**src/rtl/mips_cpu_muldiv_unit.sv**
```systemverilog
// Purpose: iterative MIPS multiply/divide engine that owns the HI/LO register pair.
// Latency: MULT/DIV-class results land WIDTH+2 enabled edges after issue; MTHI/MTLO land in one edge.
// Backpressure: busy is high while an operation is in flight; starts seen while busy are dropped.
module mips_cpu_muldiv_unit #(
    parameter int WIDTH = 32,
    parameter int CNT_W = $clog2(WIDTH)
) (
    input  logic             clk,
    input  logic             reset,
    input  logic             clk_enable,
    input  logic             start,
    input  logic [2:0]       op,
    input  logic [WIDTH-1:0] a,
    input  logic [WIDTH-1:0] b,
    input  logic             flush,
    output logic             busy,
    output logic             done,
    output logic [WIDTH-1:0] hi,
    output logic [WIDTH-1:0] lo
);

    typedef enum logic [1:0] {IDLE, CALC, FIXUP} state_t;

    state_t               state;
    // Multiply: {partial product, multiplier}. Divide: {remainder, dividend/quotient}.
    logic [2*WIDTH-1:0]   acc;
    // Multiplicand or divisor magnitude.
    logic [WIDTH-1:0]     opnd;
    logic [CNT_W-1:0]     cnt;
    logic                 is_div;
    logic                 neg_q;     // negate product (MULT) or quotient (DIV)
    logic                 neg_r;     // negate remainder (DIV: dividend was negative)
    logic                 div_zero;

    logic [WIDTH-1:0]     a_abs, b_abs;
    logic [WIDTH:0]       add_sum;
    logic [WIDTH:0]       trial;
    logic [2*WIDTH-1:0]   mul_next, div_next, prod;
    logic [WIDTH-1:0]     quo, rem, fix_hi, fix_lo;

    assign busy = (state != IDLE);

    // Operand magnitudes plus one shift-add / restoring-divide step and the sign-fixed results.
    always_comb begin
        a_abs    = a[WIDTH-1] ? -a : a;
        b_abs    = b[WIDTH-1] ? -b : b;

        add_sum  = {1'b0, acc[2*WIDTH-1:WIDTH]} + {1'b0, opnd};
        mul_next = acc[0] ? {add_sum, acc[WIDTH-1:1]} : {1'b0, acc[2*WIDTH-1:1]};

        // Remainder is always below the divisor, so bit WIDTH of the trial is a true borrow.
        trial    = {acc[2*WIDTH-1:WIDTH], acc[WIDTH-1]} - {1'b0, opnd};
        div_next = trial[WIDTH] ? {acc[2*WIDTH-2:0], 1'b0}
                                : {trial[WIDTH-1:0], acc[WIDTH-2:0], 1'b1};

        prod     = neg_q ? -acc : acc;
        quo      = acc[WIDTH-1:0];
        rem      = acc[2*WIDTH-1:WIDTH];

        fix_hi   = prod[2*WIDTH-1:WIDTH];
        fix_lo   = prod[WIDTH-1:0];
        if (is_div) begin
            // Divide by zero leaves remainder = |dividend|, so re-signing it yields a.
            fix_hi = neg_r ? -rem : rem;
            fix_lo = div_zero ? '1 : (neg_q ? -quo : quo);
        end
    end

    // Control FSM and datapath registers; everything holds when clk_enable is low.
    always_ff @(posedge clk) begin
        if (reset) begin
            state    <= IDLE;
            hi       <= '0;
            lo       <= '0;
            done     <= 1'b0;
            cnt      <= '0;
            acc      <= '0;
            opnd     <= '0;
            is_div   <= 1'b0;
            neg_q    <= 1'b0;
            neg_r    <= 1'b0;
            div_zero <= 1'b0;
        end else if (clk_enable) begin
            done <= 1'b0;
            if (flush) begin
                state <= IDLE;
            end else begin
                case (state)
                    IDLE: begin
                        if (start) begin
                            case (op)
                                3'd0, 3'd1, 3'd2, 3'd3: begin
                                    cnt      <= CNT_W'(WIDTH - 1);
                                    state    <= CALC;
                                    is_div   <= op[1];
                                    div_zero <= op[1] && (b == '0);
                                    neg_q    <= !op[0] && (a[WIDTH-1] ^ b[WIDTH-1]);
                                    neg_r    <= (op == 3'd2) && a[WIDTH-1];
                                    if (op[1]) begin
                                        acc  <= {{WIDTH{1'b0}}, op[0] ? a : a_abs};
                                        opnd <= op[0] ? b : b_abs;
                                    end else begin
                                        acc  <= {{WIDTH{1'b0}}, op[0] ? b : b_abs};
                                        opnd <= op[0] ? a : a_abs;
                                    end
                                end
                                3'd4:    hi <= a;
                                3'd5:    lo <= a;
                                default: ;
                            endcase
                        end
                    end
                    CALC: begin
                        acc <= is_div ? div_next : mul_next;
                        if (cnt == '0)
                            state <= FIXUP;
                        else
                            cnt <= cnt - CNT_W'(1);
                    end
                    FIXUP: begin
                        hi    <= fix_hi;
                        lo    <= fix_lo;
                        done  <= 1'b1;
                        state <= IDLE;
                    end
                    default: state <= IDLE;
                endcase
            end
        end
    end

endmodule

```
**config.mk**
```make
export PLATFORM = asap7
export DESIGN_NAME = mips_cpu_muldiv_unit
export DESIGN_NICKNAME = d
export VERILOG_FILES = /design/src/rtl/mips_cpu_muldiv_unit.sv
export SDC_FILE = /design/constraint.sdc
export NUM_CORES = 1
export LEC_CHECK = 0
export BUFFER_PORTS_ARGS = -buffer_cell BUFx2_ASAP7_75t_R
export CORE_AREA = 1 1 23.5 23.7
export CORNER = WC
export DETAILED_ROUTE_END_ITERATION = 10
export DIE_AREA = 0 0 24.5 24.7
export PLACE_DENSITY = 0.87
export SETUP_SLACK_MARGIN = 5.0
export SYNTH_ARGS = -nofsm -noshare
export SYNTH_HDL_FRONTEND = slang
export SYNTH_SLANG_ARGS = --single-unit
```
**constraint.sdc**
```tcl
# times in ps, capacitances in fF
create_clock -name clk -period 1200 [get_ports clk]
set_input_delay 120 -clock clk [delete_from_list [all_inputs] [get_ports clk]]
set_output_delay 120 -clock clk [all_outputs]
set_load 1 [all_outputs]
```
==> impl_results.md, run 1 <==
- CTS tree: done
- Max cap viols: 0
- Fmax: 1170 MHz
- Sw frac: 31.0%
- Pint: 0.000295 W
- Setup TNS: 0 ps
- Design Area, Final: 281 um^2
- Placeable Area: 503 um^2
- Top_reg_cell synth: DFFHQNx1
- Area Growth Syn to Fin: 2.24%
- Die X: 24.5 um
- Htree depth: 4
- Worst skew pair latency: 120 ps
- Placed Instance Area: 272 um^2
- Detailed-route wire length: 7530 um
- Library cells used by synthesis: 45
- # IOs: 138
- Vias in the first global route: 19,270
- Worst r2r src: acc[36]
- Die height: 24.7 um
- Worst slew margin: 10.7%
- Critical Path AT: 965 ps
- Clock share of power: 36.7%
- # rows: 83
- Leak: 4160 nW
- Sequential Power Share: 34.0%
- Crit-path slowest cell: DFFHQNx1
- Synth Area per Inst: 0.116 um^2
- CP Capture Type: register
- Antenna Cells: 0
- Die ar.: 605 um^2
- Wire per inst: 3.06 um
- CP max FO: 36
- Maximum VDD drop: 0.00111 V
- Slowest stage delay, CP: 169 ps
- Fin nets: 2,354
- Reg-to-Reg End: acc[37]
- Clock root cell: BUFx8
- Worst Reg-to-Reg Cells: 11
- Final Max Tran Viols: 0
- Most common cell after layout, fill and taps aside: XNOR2x2
- Minimum clock period: 858 ps
- RSZ-0062 raised after global routing: no
- Via count: 22,770
- Hold Path Class: input port to register
- Register area share after synthesis: 18.3%
- M2 wire length: 2340 um
- First-pass GRT wire length: 11,000 um
- Pre-antenna DRT Iters: 5
- CP Launch Type: register
- Largest net degree at the start of global routing: 70
- Synthesized area: 275 um^2
- Total GRT Usage: 14.4%
- Delay-heaviest family, CP: compound AO/OA/AOI/OAI gates
- Drt initial violations: 652
- Hold Startpoint: clk_enable
- Mapped Cells: 2,359
- WP buf/inv: 1
- Fraction of layout instances using a drive strength above 1: 50.3%
- # DRC: 0
- Worst setup path class: register to register
- M4 WL post-DR: 1500 um
- Port bufs: 137
- Final setup viols: 0
- Register bit count reported by yosys: 172
- Vias per cell: 9.26
- Synthesized net count: 2,433
- Final HPWL DP: 5720 um
- Logic pwr share: 29.3%
- Clock skew: 10.9 ps
- Top cell type's share of synthesized area: 18.3%
- Hold Fails Final Rpt: 0
- Hold EP: done
- Routability congestion estimate: 0.659
- Pin slew with the least headroom to its limit: 286 ps
- R2R setup slack: 342 ps
- Post-CTS setup buffer count: 0
- Hold Crit Depth: 3
- P per Cell Area: 1540 mW/mm^2
- Hold WS: 50.7 ps
- Share of the clock period used by the worst path: 71.5%
- Worst-path cell chain: INVx1, AO22x1, AO32x1, AO21x1, AO211x2, AOI221x1, XNOR2x2, AND2x2, XNOR2x2, OA211x2, AO21x1
- Post-CTS sizing: 0
- Required time of the critical path: 1306 ps
- CTS Buf Count: 17
- Ys async rst share: 0%
- M3 routed WL: 3470 um
- Most frequent cells in the layout: 205 x XNOR2x2, 179 x AND2x2, 175 x OA211x2, 171 x NAND2x1, 169 x DFFHQNx1
- Synth top area cells: DFFHQNx1 18%, XNOR2x2 12%, OA211x2 7.4%, BUFx2 6.6%, OA21x2 6.2%
- Status: finished clean
- Clock tree buffer depth: 2
- Yosys synthesis warning count: 1
- Initial Util: 54.6%
- NetSw: 0.000134 W
- Hold bufs inserted after CTS: 0
- Post-DRT Antenna Nets: 0
- Area leader, netlist: DFFHQNx1
- Total global routing overflow: 0
- Clk pin slew, worst setup/hold paths: 23 ps
- CTS Sinks: 172
==> Yosys cell counts, types with 3 or more instances <==
cell      instances
AND2x2          179
AND3x1           65
AND4x1           41
AND5x1           13
AO211x2           3
AO21x1          166
AO221x1          19
AO22x1            8
AO32x1           27
AOI211x1         40
AOI21x1          24
AOI221x1          9
BUFx2           248
BUFx3             3
BUFx5             3
BUFx6f            3
DFFHQNx1        172
INVx1           168
MAJx2            51
NAND2x1         171
NAND3x1           6
NOR2x1           64
OA211x2         175
OA21x2          167
OA222x2           6
OA22x2           24
OAI21x1          24
OAI22x1           6
OR2x2            60
OR3x1            96
OR4x1            16
OR5x1             6
OR5x2             3
XNOR2x2         205
XOR2x2           71
==> per-stage QoR <==
step	util, %	std cells	power, W	setup WS (ps)
CTS	55.8	2459	0.000429	357
global placement	54.1	2427	0.000273	317
global route	55.8	2459	0.000439	332
detailed placement	54.1	2427	0.000275	313
floorplan	-	2359	0.000258	347
finish	55.8	2459	0.000433	342
==> cells by family after synthesis <==
kind of cell	share of synthesized area, %
simple gates	24.1
compound gates	29.4
buf+inv	9.64
xor+xnor	16.1
flops	18.3
fa+ha+maj	2.58
==> how the worst max path moves through the flow <==
stage	startpoint	to	slack, ps	cells after the start
after floorplan	b[4]	acc[29]	347	12
after global placement	b[0]	acc[29]	317	12
after detailed placement	b[0]	acc[29]	313	12
after CTS	acc[33]	acc[61]	357	13
after global routing	acc[33]	acc[61]	332	13
final	acc[36]	acc[37]	342	11
==> sequential cells by signal (all words and copies together) (netlist names) <==
| name | count |
|---|---|
| acc | 64 |
| cnt | 5 |
| div_zero | 1 |
| done | 1 |
| hi | 32 |
| is_div | 1 |
| lo | 32 |
| neg_q | 1 |
| neg_r | 1 |
| opnd | 32 |
| state | 2 |
==> per-layer routing <==
layer / up-vias / track usage (%) / share of wire (%)
M2: 12003 / 33.6 / 31
M5: 14 / 2.61 / 2.6
M6: 0 / 0 / 0.20
M4: 269 / 6.60 / 20
M3: 2479 / 27.8 / 46
M7: - / 0 / 0
M1: 8005 / - / -
==> area by class of cell <==
type | instances | area, um^2
Clock buffer | 20 | 6.07
Inverter | 168 | 7.41
Multi-Input combinational cell | 1762 | 198
Clock inverter | 12 | 2.43
Fill cell | 2277 | 223
Timing Repair Buffer | 159 | 11.8
Tap cell | 166 | 4.84
Sequential cell | 172 | 50.2
==> power by group through the flow <==
stage               registers, W  logic (W)  clock network (W)
finish                  0.000147   0.000127           0.000159
global placement        0.000151   0.000122                  0
floorplan               0.000147   0.000111                  0
detailed placement      0.000151   0.000123                  0
global route            0.000147   0.000130           0.000162
CTS                     0.000147   0.000124           0.000158
==> worst reg2reg max path: stages (launching register included) <==
cell and delay, ps:
DFFHQNx1 169, INVx1 84, AO22x1 65, AO32x1 50, AO21x1 43, AO211x2 49
AOI221x1 39, XNOR2x2 138, AND2x2 69, XNOR2x2 53, OA211x2 49, AO21x1 37
(Power assumes the default switching activity.)
==> run 2, diff against run 1 <==
--- a/config.mk
+++ b/config.mk
@@ -10,7 +10,7 @@
 export CORNER = WC
 export DETAILED_ROUTE_END_ITERATION = 10
 export DIE_AREA = 0 0 24.5 24.7
-export PLACE_DENSITY = 0.87
+export PLACE_DENSITY = 0.9
 export SETUP_SLACK_MARGIN = 5.0
 export SYNTH_ARGS = -nofsm -noshare
 export SYNTH_HDL_FRONTEND = slang
==> constraint.sdc (replaced) <==
# times in ps, capacitances in fF
create_clock -name clk -period 710 [get_ports clk]
set_input_delay 71 -clock clk [delete_from_list [all_inputs] [get_ports clk]]
set_output_delay 71 -clock clk [all_outputs]
set_load 1 [all_outputs]
==> run 2 against run 1 <==
Effect of this change:
- sequential cell count unchanged
- the run now ends with setup timing unresolved
- critical endpoint is now acc[44]
- cell area rose by 5.4%
- critical path depth grew 3
- combinational power grew 83%
- total power is 75% higher
==> impl_results.md, run 2 (same netlist as run 1, synthesis figures left out) <==
- Status: finished with violations
- Failing checks: setup timing
- Total GRT Usage: 14.9% (+0.44 points)
- # DRC: 0 (unchanged)
- Clock root cell: BUFx8
- Worst setup path class: register to register
- Fin cells: 2,637 (+7.2%)
- Hold Startpoint: clk_enable
- Cells after DPL: 2,576 (+6.1%)
- Hold Path Class: input port to register
- Hold Crit Depth: 3 (unchanged)
- Max cap viols: 0 (unchanged)
- Share of the clock period used by the worst path: 101% (+30 points)
- CP Capture Type: register
- Antenna Cells: 0 (unchanged)
- Crit-path slowest cell: DFFHQNx1
- Die X: 24.5 um (unchanged)
- Setup WS post-layout: -8.43 ps (-350 ps)
- Final Max Tran Viols: 0 (unchanged)
- WP buf/inv: 2 (+1)
- Port bufs: 137 (unchanged)
- First-pass GRT wire length: 11,300 um (+2.9%)
- Worst Reg-to-Reg Cells: 14 (+3)
- Fill cells: 2,215 (-2.7%)
- Worst-path cell chain: INVx1, AND2x2, FAx1, MAJx2, OA21x2, AO21x1, AO211x2, AOI221x1, XNOR2x2, BUFx12f, AND2x2, XNOR2x2, OA211x2, AO21x1
- Placeable Area: 503 um^2 (unchanged)
- CP max FO: 14 (-61%)
- Fraction of layout instances using a drive strength above 1: 54.1% (+3.8 points)
- Worst skew pair latency: 120 ps (about the same)
- RSZ-0062 raised after global routing: yes
- Maximum VDD drop: 0.00200 V (+80%)
- Hold bufs inserted after CTS: 0 (unchanged)
- Most common cell after layout, fill and taps aside: BUFx2
- Clk pin slew, worst setup/hold paths: 21 ps (-2 ps)
- P per Cell Area: 2560 mW/mm^2 (+66%)
- Sequential Power Share: 32.2% (-1.8 points)
- CP Launch Type: register
- Clock share of power: 37.1% (+0.4 points)
- Pin slew with the least headroom to its limit: 277 ps (-9.21 ps)
- Die ar.: 605 um^2 (unchanged)
- Vias per cell: 8.93 (-3.5%)
- Pre-antenna DRT Iters: 6 (+1)
- Final setup viols: 14 (+14)
- NetSw: 0.000231 W (+72%)
- Total global routing overflow: 0 (unchanged)
- Logic pwr share: 30.7% (+1.4 points)
- CTS Sinks: 172 (unchanged)
- Minimum clock period: 718 ps (-140 ps)
- R2R setup slack: -8 ps (-350 ps)
- Final core utilization: 58.8% (+3.0 points)
- Clock skew: 11.6 ps (+0.673 ps)
- Vias in the first global route: 20,447 (+6.1%)
- Leak: 4470 nW (+7.5%)
- Htree depth: 4 (unchanged)
- CTS Buf Count: 17 (unchanged)
- Setup TNS: -66.4 ps (-66.4 ps)
- Worst slew margin: 13.6% (+2.9 points)
- Hold Fails Final Rpt: 0 (unchanged)
- # rows: 83 (unchanged)
- Routability congestion estimate: 0.662 (+0.49%)
- Number of flip-flops under the largest register name: 64 (unchanged)
- Fmax: 1390 MHz (+19%)
- Sw frac: 30.5% (-0.53 points)
- Delay-heaviest family, CP: compound AO/OA/AOI/OAI gates
- Detailed-route wire length: 7820 um (+3.8%)
- Largest Register: acc
- Clock tree buffer depth: 2 (unchanged)
- Wire per inst: 2.96 um (-3.2%)
- CTS tree: done
- Hold EP: done
- Reg-to-Reg End: acc[44]
- Slowest stage delay, CP: 103 ps (-66 ps)
- Die height: 24.7 um (unchanged)
- Required time of the critical path: 817 ps (-489 ps)
- Initial Util: 54.6% (unchanged)
- Drt initial violations: 645 (-1.1%)
- Critical Path AT: 826 ps (-139 ps)
- # IOs: 138 (unchanged)
- Area Growth Syn to Fin: 7.71%
- Fin nets: 2,532 (+7.6%)
- Pint: 0.000522 W (+77%)
- Via count: 23,553 (+3.4%)
- Post-DRT Antenna Nets: 0 (unchanged)
- Worst r2r src: opnd[0]
- Final HPWL DP: 5980 um (+4.6%)
- Most frequent cells in the layout: 309 x BUFx2, 205 x XNOR2x2, 177 x AND2x2, 175 x OA211x2, 171 x NAND2x1
- Largest net degree at the start of global routing: 72 (+2.9%)
[run 2: cell types whose count changed in the layout (fill, tap and decap cells not counted), moves of 4 or more]
| cell | before | now |
|---|---|---|
| BUFx2 | 152 | 309 |
| BUFx3 | 3 | 20 |
| BUFx6f | 0 | 4 |
| INVx6 | 6 | 1 |
[run 2: worst max path at each step]
stage / endpoint / slack (ps) / start / cells after the start
floorplan: acc[29] / -71 / b[4] / 12
global placement: acc[29] / -31 / b[4] / 12
detailed placement: acc[29] / -30 / b[4] / 12
CTS: acc[61] / 3 / opnd[0] / 13
global route: acc[61] / -20 / opnd[0] / 13
finish: acc[44] / -8 / opnd[0] / 14
[run 2: timing repair]
item	CTS	global route
pin swaps	5	17
hold endpoints to repair	0	0
cloned	1	1
resized for setup	5	13
setup buffers	8	19
setup endpoints to repair	22	27
[run 2: worst min-delay path, delay by kind of cell]
kind	cells	cell delay, ps
buffers and inverters	1	28
AOI/OAI and AO/OA	1	34
and+or+nand+nor	1	12
[run 2: final cells by class]
type / instances / area [um^2] / share of cell area (%)
timing repair buffer: 336 / 25.4 / 8.58
sequential: 172 / 50.2 / 17.0
tap: 166 / 4.84 / 1.64
multi-input combinational: 1763 / 199 / 67.1
clock buffer: 22 / 6.66 / 2.25
clock inverter: 10 / 2.84 / 0.961
inverter: 168 / 7.44 / 2.51
[run 2: power groups by stage]
stage                     Sequential [W]  Combinational [W]  Clock, W
after floorplan                 0.000248           0.000186         0
after global placement          0.000251           0.000214         0
after detailed placement        0.000251           0.000217         0
after CTS                       0.000244           0.000222  0.000278
after global routing            0.000244           0.000237  0.000286
final                           0.000244           0.000232  0.000281
[run 2: per-stage QoR]
stage / instance area, um^2 / hold WS (ps) / power [W] / setup WS [ps]
after floorplan: 275 / 82.5 / 0.000434 / -70.5
after global placement: 284 / 85.4 / 0.000465 / -30.9
after detailed placement: 284 / 85.6 / 0.000468 / -29.7
after CTS: 294 / 6.05 / 0.000744 / 2.74
after global routing: 296 / 4.99 / 0.000767 / -19.7
final: 296 / 6.41 / 0.000757 / -8.43
[run 2: routing by layer]
layer / global-route usage (%) / vias to the layer above / routed length (um)
M7: 0 / - / 0
M6: 0 / 0 / 33
M5: 3.41 / 32 / 263
M4: 7.77 / 328 / 1590
M3: 29.7 / 2492 / 3720
M2: 31.8 / 12340 / 2210
M1: - / 8361 / -
==> run 3, diff against run 2 <==
==> constraint.sdc (replaced) <==
# times in ps, capacitances in fF
create_clock -name clk -period 710 [get_ports clk]
set_input_delay 0 -clock clk [delete_from_list [all_inputs] [get_ports clk]]
set_output_delay 0 -clock clk [all_outputs]
set_load 1 [all_outputs]
==> run 3 against run 2 <==
Effect of this change:
- the flow finishes with violations (hold timing, setup timing)
- clock skew decreased by 0.65 ps
- count of clock-buffer cells in the layout decreased by 1
- non-clock buffer count increased by 60
- register-to-register slack improved by 4 ps
- via count increased by 1.9%
==> impl_results.md, run 3 (same netlist as run 1, synthesis figures left out) <==
- Placed Instance Area: 283 um^2 (-0.34%)
- M2 wire length: 2350 um (+6.2%)
- Post-place setup slack: -3.53 ps (+26.2 ps)
- Wire per inst: 2.97 um (+0.23%)
- Total global routing overflow: 0 (unchanged)
- Port bufs: 137 (unchanged)
- Clock skew: 11.0 ps (-0.654 ps)
- Crit-path slowest cell: DFFHQNx1
- Final Max Tran Viols: 0 (unchanged)
- # rows: 83 (unchanged)
- CTS Sinks: 172 (unchanged)
- CP Capture Type: register
- Detailed-route wire length: 8010 um (+2.5%)
- Fill cells: 2,148 (-3.0%)
- CP Launch Type: register
- Final setup viols: 1 (-13)
- Clk pin slew, worst setup/hold paths: 25 ps (+4 ps)
- Minimum clock period: 715 ps (-3.90 ps)
- Slowest stage delay, CP: 87 ps (-16 ps)
- Most common cell after layout, fill and taps aside: BUFx2
- Initial Util: 54.6% (unchanged)
- Max cap viols: 0 (unchanged)
- Worst setup path class: register to register
- M3 routed WL: 3750 um (+0.94%)
- M4 WL post-DR: 1600 um (+0.31%)
- Maximum VDD drop: 0.00196 V (-2.1%)
- Antenna Cells: 0 (unchanged)
- Vias per cell: 8.90 (-0.36%)
- Setup TNS: -4.53 ps (+61.8 ps)
- Most frequent cells in the layout: 366 x BUFx2, 205 x XNOR2x2, 179 x AND2x2, 175 x OA211x2, 171 x NAND2x1
- P per Cell Area: 2590 mW/mm^2 (+1.4%)
- Final core utilization: 59.8% (+1.0 points)
- Status: finished with violations
- Hold Path Class: input port to register
- Critical Path AT: 822 ps (-4 ps)
- Worst-path cell chain: INVx2, FAx1, MAJx2, MAJx2, OA211x2, OA21x2, OA21x2, OR3x1, OR4x1, OA211x2, XNOR2x2, OA211x2, AO221x1
- Worst slew margin: 9.54% (-4.0 points)
- Total GRT Usage: 15.3% (+0.42 points)
- First-pass GRT wire length: 11,600 um (+3.1%)
- Worst skew pair latency: 120 ps (about the same)
- Largest Register: acc
- Fraction of layout instances using a drive strength above 1: 55.3% (+1.1 points)
- # IOs: 138 (unchanged)
- Leak: 4550 nW (+1.8%)
- CP max FO: 4 (-10)
- Failing checks: hold timing, setup timing
- Highest metal used: M7
- Crit-path most repeated cell: OA211x2
- Setup WS post-layout: -4.53 ps (+3.90 ps)
- Vias in the first global route: 20,823 (+1.8%)
- Required time of the critical path: 817 ps (about the same)
- Pre-antenna DRT Iters: 6 (unchanged)
- Pin slew with the least headroom to its limit: 289 ps (+12.9 ps)
- CTS Buf Count: 17 (unchanged)
- Htree depth: 4 (unchanged)
- Placeable Area: 503 um^2 (unchanged)
- Final HPWL DP: 5930 um (-0.75%)
- Clock tree buffer depth: 2 (unchanged)
- RSZ-0062 raised after global routing: yes
- Area Growth Syn to Fin: 9.57%
- Drt initial violations: 741 (+15%)
- Share of the clock period used by the worst path: 101% (-0.55 points)
- Via count: 23,994 (+1.9%)
- Number of flip-flops under the largest register name: 64 (unchanged)
- Hold WS: -1.67 ps (-8.08 ps)
- Fmax: 1400 MHz (+0.55%)
- Design Area, Final: 301 um^2 (+1.7%)
- Fin nets: 2,591 (+2.3%)
- Post-DRT Antenna Nets: 0 (unchanged)
- Die ar.: 605 um^2 (unchanged)
- Routability congestion estimate: 0.678 (+2.4%)
- Clock root cell: BUFx8
- # DRC: 0 (unchanged)
- Tot Pwr: 0.000780 W (+3.1%)
- Die X: 24.5 um (unchanged)
- Die height: 24.7 um (unchanged)
- Largest net degree at the start of global routing: 81 (+13%)
- CTS tree: done
- Hold Fails Final Rpt: 2 (+2)
## run 3: changes by cell type in the layout (fill, tap and decap cells not counted), moves of 2 or more
cell,previous run,this run
AND2x2,177,179
AND2x4,3,1
BUFx10,2,0
BUFx2,309,366
BUFx24,2,4
BUFx3,20,15
BUFx5,2,4
BUFx6f,4,8
DFFHQNx1,167,169
DFFHQNx2,4,2
## run 3: layout make-up
class	count	area (um^2)	area share, %
multi-input combinational	1762	198	65.9
tap	166	4.84	1.61
inverter	168	7.44	2.47
clock inverter	11	3.02	1.00
timing repair buffer	396	30.1	10.0
sequential	172	50.2	16.7
clock buffer	21	7.06	2.34
## run 3: repair_timing
| action | 4_1_cts | 5_1_grt |
|---|---|---|
| hold endpoints to repair | 79 | 0 |
| setup buffers | 5 | 19 |
| resized for setup | 4 | 10 |
| hold buffers | 79 | 0 |
| cloned | 0 | 1 |
| setup endpoints to repair | 16 | 21 |
| pin swaps | 6 | 14 |
## run 3: routing by layer
layer / global-route usage, % / vias up
M6: 0.260 / 2
M1: - / 8479
M4: 6.67 / 335
M2: 34.1 / 12446
M3: 29.9 / 2717
M7: 0 / -
M5: 4.00 / 15
## run 3: through the flow
| step | hold WS, ps | instances |
|---|---|---|
| after CTS | 1.07 | 2676 |
| after global routing | -1.31 | 2696 |
| after detailed placement | 49.1 | 2560 |
| final | -1.67 | 2696 |
| after floorplan | 22.3 | 2359 |
| after global placement | 48.9 | 2560 |
## run 3: power by group
part,internal (W),leakage [nW],switching (W)
clock network,0.000181,182,0.000118
logic,0.000120,3920,0.000114
registers,0.000236,441,0.00000637
## run 3: path summary, 6_finish.rpt
kind	cells after the start	end	from	slack [ps]
max	13	acc[61]	opnd[1]	-5
min	5	opnd[21]	b[21]	-2
max reg2reg	13	acc[61]	opnd[1]	-5
min reg2reg	1	hi[24]	hi[24]	87
## run 3: worst max-delay path: cells and delay by family (launching register included)
family                   cells  cell delay [ps]
AO/OA/AOI/OAI                6              288
XOR/XNOR                     1               41
AND/OR/NAND/NOR              2              112
buffers and inverters        1               34
flip-flops                   1               87
adder cells (fa/ha/maj)      3              139
